**src/rtl/uart_tx_feeder.sv**
```systemverilog
// FIFO-buffered feeder for the UART transmitter: queues producer words and hands
// them over one at a time on the ld_tx_data/tx_busy handshake, with an inter-frame gap.
module uart_tx_feeder #(
   parameter int WIDTH       = 18,
   parameter int DEPTH       = 8,
   parameter int GAP_CYCLES  = 2,
   parameter int ACK_TIMEOUT = 4
) (
   input  logic                       txclk,
   input  logic                       reset_n,
   input  logic [WIDTH-1:0]           wr_data,
   input  logic                       wr_valid,
   output logic                       wr_ready,
   input  logic                       flush,
   input  logic                       tx_busy,
   output logic                       ld_tx_data,
   output logic [WIDTH-1:0]           tx_data,
   output logic [$clog2(DEPTH+1)-1:0] fifo_count,
   output logic                       ack_err
);

   localparam int CW = $clog2(DEPTH + 1);
   localparam int PW = $clog2(DEPTH);
   localparam int TW = (ACK_TIMEOUT > 1) ? $clog2(ACK_TIMEOUT) : 1;
   localparam int GW = (GAP_CYCLES > 1) ? $clog2(GAP_CYCLES) : 1;

   typedef enum logic [2:0] {IDLE, LOAD, WAIT_BUSY, WAIT_DONE, GAP} state_t;

   state_t           state_q, state_d;
   logic [PW-1:0]    rd_ptr_q, rd_ptr_d;
   logic [PW-1:0]    wr_ptr_q, wr_ptr_d;
   logic [CW-1:0]    count_q, count_d;
   logic             ld_q, ld_d;
   logic [WIDTH-1:0] data_q, data_d;
   logic             ack_err_q, ack_err_d;
   logic [TW-1:0]    timer_q, timer_d;
   logic [GW-1:0]    gap_cnt_q, gap_cnt_d;
   logic [WIDTH-1:0] mem_q [DEPTH];
   logic             push;
   logic             pop;

   assign wr_ready   = (count_q < CW'(DEPTH));
   assign push       = wr_valid && wr_ready && !flush;
   assign ld_tx_data = ld_q;
   assign tx_data    = data_q;
   assign fifo_count = count_q;
   assign ack_err    = ack_err_q;

   // A flush in the same cycle suppresses the pop so no discarded word is ever issued.
   always_comb begin
      state_d   = state_q;
      ld_d      = 1'b0;
      data_d    = data_q;
      ack_err_d = ack_err_q;
      timer_d   = timer_q;
      gap_cnt_d = gap_cnt_q;
      pop       = 1'b0;
      case (state_q)
         IDLE: begin
            if (count_q != '0 && !tx_busy && !flush) begin
               pop     = 1'b1;
               ld_d    = 1'b1;
               data_d  = mem_q[rd_ptr_q];
               state_d = LOAD;
            end
         end
         LOAD: begin
            timer_d = '0;
            state_d = WAIT_BUSY;
         end
         WAIT_BUSY: begin
            if (tx_busy) begin
               state_d = WAIT_DONE;
            end else if (timer_q == TW'(ACK_TIMEOUT - 1)) begin
               ack_err_d = 1'b1;
               state_d   = IDLE;
            end else begin
               timer_d = timer_q + TW'(1);
            end
         end
         WAIT_DONE: begin
            if (!tx_busy) begin
               gap_cnt_d = '0;
               state_d   = (GAP_CYCLES == 0) ? IDLE : GAP;
            end
         end
         GAP: begin
            if (gap_cnt_q == GW'(GAP_CYCLES - 1)) begin
               state_d = IDLE;
            end else begin
               gap_cnt_d = gap_cnt_q + GW'(1);
            end
         end
         default: state_d = IDLE;
      endcase
   end

   always_comb begin
      rd_ptr_d = rd_ptr_q;
      wr_ptr_d = wr_ptr_q;
      count_d  = count_q;
      if (flush) begin
         rd_ptr_d = '0;
         wr_ptr_d = '0;
         count_d  = '0;
      end else begin
         if (push) wr_ptr_d = wr_ptr_q + PW'(1);
         if (pop)  rd_ptr_d = rd_ptr_q + PW'(1);
         case ({push, pop})
            2'b10:   count_d = count_q + CW'(1);
            2'b01:   count_d = count_q - CW'(1);
            default: count_d = count_q;
         endcase
      end
   end

   always_ff @(posedge txclk or negedge reset_n) begin
      if (!reset_n) begin
         state_q   <= IDLE;
         rd_ptr_q  <= '0;
         wr_ptr_q  <= '0;
         count_q   <= '0;
         ld_q      <= 1'b0;
         data_q    <= '0;
         ack_err_q <= 1'b0;
         timer_q   <= '0;
         gap_cnt_q <= '0;
      end else begin
         state_q   <= state_d;
         rd_ptr_q  <= rd_ptr_d;
         wr_ptr_q  <= wr_ptr_d;
         count_q   <= count_d;
         ld_q      <= ld_d;
         data_q    <= data_d;
         ack_err_q <= ack_err_d;
         timer_q   <= timer_d;
         gap_cnt_q <= gap_cnt_d;
      end
   end

   // Storage needs no reset: entries are only read after being written.
   always_ff @(posedge txclk) begin
      if (push) mem_q[wr_ptr_q] <= wr_data;
   end

endmodule

```
**config.mk**
```make
export PLATFORM = asap7
export DESIGN_NAME = uart_tx_feeder
export DESIGN_NICKNAME = d
export VERILOG_FILES = /design/src/rtl/uart_tx_feeder.sv
export SDC_FILE = /design/constraint.sdc
export NUM_CORES = 1
export LEC_CHECK = 0
export ABC_AREA = 0
export BUFFER_PORTS_ARGS = -buffer_cell BUFx2_ASAP7_75t_R
export CORE_MARGIN = 0.5
export CORE_UTILIZATION = 55
export CORNER = BC
export CTS_CLUSTER_SIZE = 14
export DETAILED_ROUTE_END_ITERATION = 7
export PLACE_DENSITY = 0.75
export SYNTH_ARGS = -nofsm -noshare
export SYNTH_HDL_FRONTEND = slang
export SYNTH_SLANG_ARGS = --single-unit
```
**constraint.sdc**
```tcl
# times in ps, capacitances in fF
create_clock -name txclk -period 490 [get_ports txclk]
set_input_delay 147 -clock txclk [delete_from_list [all_inputs] [get_ports txclk]]
set_output_delay 147 -clock txclk [all_outputs]
set_load 1 [all_outputs]
```
==> flow_metrics.tcl, run 1 <==
set metrics [dict create \
    cts_made_buffers 17 \
    ys_ff_latch 180 \
    tightest_slew_ps 167 \
    drt_iter0_markers 160 \
    gp_congestion 0.531 \
    syn_to_final_growth_pct 7.50 \
    min_delay_path_depth 1 \
    min_to "ack_err" \
    first_pass_iters 4 \
    p_per_area_nw_per_um2 13600 \
    diodes 0 \
    seq_area_um2 55.6 \
    power_mw 1.80 \
    slew_headroom_pct 47.9 \
    cts_hold_buf 0 \
    syn_area_um2 123 \
    gr-total-overflow 0 \
    vdd_drop_max_mv 3.88 \
    clock-sinks 180 \
    min-delay-start "ack_err" \
    drv_slew 0 \
    status "complete, no violations" \
    grt_max_degree 93 \
    crit_fanout 22 \
    drv_cap 0 \
    ys_async_sr_fraction_pct 20.0 \
    r2r_end "fifo_count[2]" \
    grt_pass1_vias 6918 \
    drc 0 \
    ios 48 \
    postSynthAreaPerCell_um2 0.132 \
    core_um2 221 \
    end_kind "register" \
    grt_first_pass_wirelength_um 3300 \
    clk_pin_slew_ps 14 \
    root_buffer "BUFx4" \
    max_freq_mhz 3290 \
    cellLeakagePower_nw 85.1 \
    die_w_um 16.0 \
    ys_seq_area_share_pct 45.1 \
    port_buffers 47 \
    wl_per_cell_um 1.87 \
    fin_tns_setup_ps 0 \
    clk_latency_ps 64 \
    cts_resized 0 \
    clk_path_buf_depth 2 \
    postSynthCellCount 937 \
    ys_warn_count 1 \
    finalClockSkew_ps 4.79 \
    die_h_um 16.0 \
    place_hpwl_um 1210 \
    dr_total_vias 7868 \
    num_rows 55 \
    crit_top_cell "NAND2x1" \
    cts_tree "done" \
    nFillCells 1193 \
    rrSetupSlack_ps 224 \
    cp.arrival_ps 353 \
    grt_setup_unrepaired "false" \
    cpPeakStageDelay_ps 91 \
    path_cells "BUFx2, NAND2x1, OR5x1, BUFx3, NAND2x1, OA21x2" \
    drt_wl_total_um 2070 \
    final_common_cell "NAND2x1" \
    critPathRequiredTime_ps 539 \
    path_class "primary input to register" \
    worst_setup_path_start_kind "primary input" \
    r2r-start "state_q[1]" \
    slowest_stage "OR5x1" \
    final_hold_viol_count 0 \
    hold_path_class "register to register" \
    fin_nets 1008 \
    critical-path-top-delay-family "simple AND/OR/NAND/NOR gates" \
    crit_buf_inv 2 \
    final_cell_mix "NAND2x1, OA21x2, DFFHQNx1" \
    drive_above_1_share_pct 33.3 \
    grt_util_all_layers_pct 9.94 \
    synth_cell_types 32 \
    multi_input_area_um2 57.9 \
    synth_flop_cell "DFFHQNx1" \
    die_area_um2 255 \
    cts_setup_buffers 0 \
    h-tree-depth 4 \
    initial_utilization_pct 55.7 \
    viasPerCell 7.11 \
    layout_min_cycle_time_ps 304 \
    fin_crit_sh_pct 62.0 \
    setup_viol 0 \
    drtAntennaViolNets 0 \
    cp.depth 6 \
    r2r_cells 9 \
]
report_power, final:
part	switching (mW)	total [mW]	internal [mW]
Sequential	0.0979	0.822	0.724
Clock	0.215	0.496	0.281
Combinational	0.195	0.485	0.290
Total	0.508	1.80	1.29
stage by stage:
stage | area, µm² | cells | hold WS, ps | setup slack (ps) | utilization (%)
finish | 133 | 1107 | 37.6 | 186 | 59.9
global route | 133 | 1107 | 39.2 | 183 | 59.9
CTS | 133 | 1107 | 37.7 | 187 | 59.9
detailed placement | 127 | 1075 | 37.5 | 124 | 57.4
global placement | 127 | 1075 | 37.0 | 128 | 57.4
floorplan | 125 | 972 | 35.9 | 153 | -
registers in the layout, indices dropped and copies added (netlist names), 2 cells and up:
signal      flops
rd_ptr_q        3
wr_ptr_q        3
tx_data        18
state_q         3
timer_q         2
mem_q         144
fifo_count      4
kinds of logic (layout without fill, tap and decap cells):
family,Yosys count,count (layout),share of synthesized area (%)
AND/OR/NAND/NOR,300,300,22.0
other,1,36,0.0355
XOR/XNOR,7,7,0.922
adder cells (fa/ha/maj),1,1,0.165
flip-flops,180,180,45.1
buffers and inverters,162,187,7.95
AO/OA/AOI/OAI,286,286,23.9
worst max path at each step:
stage                              from       endpoint  slack (ps)
after global placement         wr_valid    mem_q[4][2]         128
after detailed placement       wr_valid    mem_q[4][4]         124
after floorplan                 tx_busy  fifo_count[2]         153
after global routing      fifo_count[1]  fifo_count[1]         183
after CTS                 fifo_count[0]  fifo_count[0]         187
final                          wr_valid    mem_q[4][2]         186
layout make-up:
cell class              count  share of cell area (%)
tie cells                  36                    1.19
clock inverters             8                   0.550
multi-input cells         594                    43.6
well taps                 110                    2.42
inverters                  95                    3.15
repair buffers             60                    3.48
flip-flops and latches    180                    41.9
clock buffers              24                    3.62
cells in the mapped netlist (3+ instances only):
cell	number	area share, %
DFFHQNx1	144	34
OAI21x1	19	1.8
NAND2x1	186	13
OR5x1	10	0.95
AND2x2	7	0.50
XNOR2x2	6	0.78
OR2x2	19	1.3
OR4x1	3	0.25
BUFx2	32	1.9
BUFx6f	3	0.35
OR3x1	20	1.4
OA21x2	147	12
BUFx3	30	2.1
AND4x1	4	0.33
NOR2x1	40	2.8
AND3x1	5	0.35
DFFASRHQNx1	36	11
INVx1	94	3.3
AO21x1	62	4.4
OA211x2	56	5.3
worst register-to-register path, stage delays in order (launching register included):
cell,delay (ps)
DFFASRHQNx1,69
NAND3x1,40
NOR3x2,20
AND2x2,20
FAx1,15
INVx1,12
OR5x1,27
OA21x2,14
XNOR2x2,20
AND2x2,14
per-layer routing:
metal	routed length [µm]	up-vias	global-route usage, %
M1	-	3134	-
M2	882	4380	24.9
M3	976	311	19.2
M4	166	43	2.23
M5	40	0	2.45
M6	0	0	0
M7	0	-	0
(Power assumes the default switching activity.)
==> run 2, diff against run 1 <==
--- a/config.mk
+++ b/config.mk
@@ -12,7 +12,7 @@
 export CORNER = BC
 export CTS_CLUSTER_SIZE = 14
 export DETAILED_ROUTE_END_ITERATION = 7
-export PLACE_DENSITY = 0.75
+export PLACE_DENSITY = 0.78
 export SYNTH_ARGS = -nofsm -noshare
 export SYNTH_HDL_FRONTEND = slang
 export SYNTH_SLANG_ARGS = --single-unit
==> constraint.sdc (replaced) <==
# times in ps, capacitances in fF
create_clock -name txclk -period 250 [get_ports txclk]
set_input_delay 75 -clock txclk [delete_from_list [all_inputs] [get_ports txclk]]
set_output_delay 75 -clock txclk [all_outputs]
set_load 1 [all_outputs]
==> run 2 against run 1 <==
  * Critical path depth is 3 higher
  * Setup slack worse by 170 ps
  * Via count up 1.1%
  * Cell count rose by 1.6%
  * Critical path type is now register to register
  * Largest power group unchanged
==> flow_metrics.tcl, run 2 (same netlist as run 1, synthesis figures left out) <==
set metrics [dict create \
    crit_fanout 4 \
    grt_setup_unrepaired "false" \
    regMostFlops "mem_q" \
    initial_utilization_pct 55.7 \
    r2r_cells 9 \
    drive_above_1_share_pct 34.5 \
    largest_reg_flops 144 \
    syn_to_final_growth_pct 9.08 \
    clk_path_buf_depth 2 \
    end_kind "register" \
    drv_cap 0 \
    fin_nets 1027 \
    cts_made_buffers 17 \
    vdd_drop_max_mv 7.47 \
    cts_resized 0 \
    cts_tree "done" \
    drt_iter0_markers 140 \
    status "complete, no violations" \
    r2r-start "fifo_count[0]" \
    cpPeakStageDelay_ps 50 \
    finalClockSkew_ps 4.17 \
    path_cells "AND4x2, NOR3x2, AND2x2, FAx1, INVx1, OR5x1, OA21x2, XNOR2x2, AND2x2" \
    die_w_um 16.0 \
    cellLeakagePower_nw 88.4 \
    worst_setup_path_start_kind "register" \
    r2r_end "fifo_count[2]" \
    grt_util_all_layers_pct 10.2 \
    drtAntennaViolNets 0 \
    nFillCells 1142 \
    port_buffers 47 \
    die_area_um2 255 \
    clock-sinks 180 \
    slowest_stage "DFFASRHQNx1" \
    grt_max_degree 63 \
    hold_path_class "primary input to async pin" \
    p_switching_mw 0.979 \
    viasPerCell 7.07 \
    diodes 0 \
    setup_viol 0 \
    cp.arrival_ps 283 \
    seq_power_share_pct 45.1 \
    first_pass_iters 4 \
    die_h_um 16.0 \
    stdcell_count 1125 \
    drt_wl_total_um 2090 \
    drc 0 \
    ios 48 \
    swShare_pct 27.8 \
    fin_tns_setup_ps 0 \
    crit_start "fifo_count[0]" \
    place_hpwl_um 1320 \
    p_comb_share_pct 27.9 \
    fin_crit_sh_pct 93.0 \
    p_per_area_nw_per_um2 26200 \
    clk_pin_slew_ps 14 \
    power.internal_mw 2.55 \
    clock_power_share_pct 27.0 \
    final_common_cell "NAND2x1" \
    gr-total-overflow 0 \
    tightest_slew_ps 132 \
    num_rows 55 \
    cts_setup_buffers 0 \
    slew_headroom_pct 58.9 \
    path_class "register to register" \
    wl_per_cell_um 1.85 \
    rrSetupSlack_ps 18 \
    root_buffer "BUFx4" \
    grt_pass1_vias 7034 \
    critPathRequiredTime_ps 301 \
    crit_end "fifo_count[2]" \
    core_um2 221 \
    drv_slew 0 \
    cts_hold_buf 0 \
    final_cell_mix "NAND2x1, OA21x2, DFFHQNx1" \
    h-tree-depth 4 \
    clk_latency_ps 63 \
    grt_first_pass_wirelength_um 3410 \
    gp_congestion 0.555 \
    layout_min_cycle_time_ps 232 \
    max_freq_mhz 4300 \
    crit_top_cell "AND2x2" \
    final_hold_viol_count 0 \
    dr_total_vias 7957 \
    dp_cells 1094 \
]
==> run 2: changes by cell type in the layout (fill, tap and decap cells not counted), sizes merged <==
cell	delta
BUF	+20
INV	-2
==> run 2: final cells by class <==
type / instances / area [µm²] / area share [%]
Tie cell: 36 / 1.57 / 1.17
Inverter: 95 / 4.18 / 3.11
Clock inverter: 6 / 0.496 / 0.368
Tap cell: 110 / 3.21 / 2.38
Multi-Input combinational cell: 594 / 57.9 / 43.0
Sequential cell: 180 / 55.6 / 41.3
Clock buffer: 25 / 4.84 / 3.60
Timing Repair Buffer: 79 / 6.75 / 5.02
==> run 2: stage by stage <==
step / total power [mW] / setup slack (ps) / instance area, µm² / hold WS [ps] / utilization [%]
3_5_place_dp: 2.61 / -2.16 / 129 / 38.0 / 58.4
3_3_place_gp: 2.60 / -0.617 / 129 / 37.2 / 58.4
5_1_grt: 3.63 / 11.8 / 135 / 26.7 / 60.8
2_1_floorplan: 2.46 / -7.68 / 125 / 35.9 / -
4_1_cts: 3.54 / 17.0 / 135 / 30.8 / 60.8
6_report: 3.53 / 17.5 / 135 / 25.9 / 60.8
==> run 2: routing by layer <==
metal | vias up | track usage, % | wire length [µm]
M7 | - | 0 | 0
M6 | 0 | 0 | 0
M5 | 0 | 2.57 | 42
M4 | 43 | 2.76 | 185
M3 | 376 | 19.5 | 981
M2 | 4367 | 25.1 | 875
M1 | 3171 | - | -
==> run 2: power by group through the flow <==
| stage | Combinational [mW] | Clock (mW) | Sequential [mW] |
|---|---|---|---|
| 2_1_floorplan | 0.847 | 0 | 1.61 |
| 6_report | 0.985 | 0.951 | 1.59 |
| 4_1_cts | 0.987 | 0.958 | 1.59 |
| 3_3_place_gp | 0.976 | 0 | 1.62 |
| 5_1_grt | 1.03 | 0.989 | 1.61 |
| 3_5_place_dp | 0.983 | 0 | 1.63 |
==> run 2: critical path, delay by kind of cell, from the launching register on <==
kind	cells	cell delay (ps)
buffers and inverters	1	12
DFF	1	50
xor gates and xnor gates	1	20
AOI/OAI and AO/OA	1	14
and+or+nand+nor	5	109
adders and majority gates	1	14
==> run 2: how the worst min path moves through the flow <==
stage	endpoint	depth (start not counted)	slack (ps)
global placement	ack_err	1	37
floorplan	ack_err	1	36
detailed placement	ack_err	1	38
finish	timer_q[0]	1	26
CTS	ack_err	1	31
global route	ack_err	1	27
==> run 3, diff against run 2 <==
--- a/config.mk
+++ b/config.mk
@@ -5,7 +5,7 @@
 export SDC_FILE = /design/constraint.sdc
 export NUM_CORES = 1
 export LEC_CHECK = 0
-export ABC_AREA = 0
+export ABC_AREA = 1
 export BUFFER_PORTS_ARGS = -buffer_cell BUFx2_ASAP7_75t_R
 export CORE_MARGIN = 0.5
 export CORE_UTILIZATION = 55
==> run 3 against run 2 <==
  * Global-route usage is 1.6 points higher
  * Cell count is 3.2% higher
  * Setup slack worse by 6.4 ps
  * Total power up 12%
  * Cell area is 1.0% higher
  * Sequential power grew 11%
  * First-iteration DRC count grew 21%
  * Die area down 0.91%
  * Clock-buffer cell count decreased by 3
  * Largest power group unchanged
==> flow_metrics.tcl, run 3 <==
set metrics [dict create \
    wl_per_cell_um 2.01 \
    max_freq_mhz 4190 \
    postSynthCellCount 949 \
    end_kind "output port" \
    initial_utilization_pct 55.4 \
    grt_util_all_layers_pct 11.8 \
    viasPerCell 7.04 \
    final_common_cell "AO21x1" \
    num_rows 55 \
    cpPeakStageDelay_ps 59 \
    root_buffer "BUFx4" \
    crit_fanout 5 \
    seq_area_um2 55.6 \
    synth.most_common_cell "AO21x1" \
    drv_cap 0 \
    finalClockSkew_ps 4.09 \
    cts_resized 0 \
    ys_ff_latch 180 \
    crit_buf_inv 2 \
    clk_pin_slew_ps 15 \
    slew_headroom_pct 57.9 \
    drc 0 \
    p_per_area_nw_per_um2 29000 \
    drv_slew 0 \
    gp_congestion 0.580 \
    syn_area_um2 122 \
    slowest_stage "DFFASRHQNx1" \
    largest_reg_flops 144 \
    regMostFlops "mem_q" \
    dr_total_vias 8169 \
    cts_setup_buffers 0 \
    critPathRequiredTime_ps 175 \
    multi_input_area_um2 55.7 \
    min_delay_path_depth 2 \
    grt-busiest-layer "M2" \
    drtAntennaViolNets 0 \
    path_class "register to output port" \
    drt_wl_total_um 2330 \
    grt_use_m3_pct 23.5 \
    grt_pass1_vias 7478 \
    synth_top_area_share_pct 34.4 \
    setup_viol 0 \
    cp.depth 2 \
    syn_to_final_growth_pct 11.3 \
    nFillCells 1177 \
    layout_min_cycle_time_ps 239 \
    ys_warn_count 1 \
    drt_iter0_markers 170 \
    hold_path_class "primary input to register" \
    clock-sinks 180 \
    h-tree-depth 4 \
    worst_setup_path_start_kind "register" \
    fin_crit_sh_pct 95.5 \
    critical-path-top-delay-family "flip-flops" \
    grt_first_pass_wirelength_um 3690 \
    cts_hold_buf 0 \
    synth_cell_types 30 \
    vdd_drop_max_mv 9.02 \
    gr-usage-m2_pct 28.8 \
    cp.arrival_ps 164 \
    die_area_um2 253 \
    r2r_cells 6 \
    clk_latency_ps 67 \
    grt_max_degree 39 \
    core_um2 221 \
    tightest_slew_ps 135 \
    grt_setup_unrepaired "false" \
    path_cells "INVx1, BUFx2" \
    first_pass_iters 4 \
    synth_flop_cell "DFFHQNx1" \
    synthTopCellsByCount "AO21x1, INVx1, DFFHQNx1" \
    postSynthAreaPerCell_um2 0.129 \
    fin_nets 1062 \
    fin_tns_setup_ps 0 \
    synth_top_cell_by_area "DFFHQNx1" \
    cts_tree "done" \
    cellLeakagePower_nw 84.3 \
    ys_seq_area_share_pct 45.5 \
    ys_async_sr_fraction_pct 20.0 \
    gr-total-overflow 0 \
    die_w_um 15.9 \
    drive_above_1_share_pct 20.6 \
    final_hold_viol_count 0 \
    cts_made_buffers 17 \
    place_hpwl_um 1530 \
    synth_area_leaders "DFFHQNx1, DFFASRHQNx1, AO21x1" \
    die_h_um 15.9 \
    diodes 0 \
    dp_cells 1129 \
    stdcell_count 1161 \
    whs_ps 25.1 \
    port_buffers 47 \
    clk_path_buf_depth 2 \
    grt_use_m4_pct 2.16 \
    status "complete, no violations" \
    ios 48 \
    final_cell_mix "AO21x1, INVx1, DFFHQNx1" \
]
run 3: changes by cell type after synthesis, moves of 20 or more:
cell     change
AO21x1      +89
OA21x2      -73
NAND2x1     -61
OA211x2     -56
NOR2x1      +53
INVx1       +52
BUFx3       -22
OR3x1       -20
run 3: path summary, 6_finish.rpt:
check | start | to | slack (ps)
setup / recovery | fifo_count[3] | fifo_count[3] | 11
hold / removal | wr_data[8] | mem_q[5][8] | 25
setup reg to reg | state_q[1] | fifo_count[2] | 33
hold reg to reg | mem_q[4][5] | mem_q[4][5] | 45
max in group asynchronous | reset_n | tx_data[6] | 184
min in group asynchronous | reset_n | tx_data[10] | 34
run 3: layer usage:
layer  routed length, µm  share of wire (%)
M2                   918                 39
M3                  1140                 49
M4                   216                9.3
M5                    53                2.3
M6                     0                  0
M7                     0                  0
run 3: area by class of cell:
cell class	count	share of cell area (%)
sequential	180	40.9
clock inverter	10	1.07
clock buffer	22	3.17
multi-input combinational	571	41.0
timing repair buffer	85	5.57
tap	110	2.36
tie	36	1.16
inverter	147	4.77
run 3: cells by family (layout without fill, tap and decap cells):
logic type | after synthesis | in the layout | synth area share [%]
other | 1 | 36 | 0.0358
xor gates and xnor gates | 4 | 4 | 0.525
and+or+nand+nor | 271 | 271 | 20.5
AOI/OAI and AO/OA | 295 | 295 | 24.4
buffers and inverters | 197 | 264 | 8.84
DFF | 180 | 180 | 45.5
adders and majority gates | 1 | 1 | 0.167
run 3: stage by stage:
stage	worst slack (ps)	utilization, %	instance area, µm²	power (mW)
after global placement	13.9	59.0	130	3.00
final	11.2	61.6	136	3.94
after global routing	4.03	61.6	136	4.06
after floorplan	6.01	-	124	2.82
after detailed placement	12.2	59.0	130	3.02
after CTS	9.84	61.6	136	3.95
run 3: worst register-to-register path, stage by stage, from the launching register on:
cell	delay, ps
DFFASRHQNx1	54
NAND3x1	35
NOR3x1	23
FAx1	22
XOR2x2	31
XOR2x2	23
AO22x1	15
run 3: power by group:
group	switching (mW)	internal, mW	total, mW
Combinational	0.621	0.605	1.23
Sequential	0.160	1.60	1.76
Clock	0.447	0.512	0.959
Total	1.23	2.71	3.94
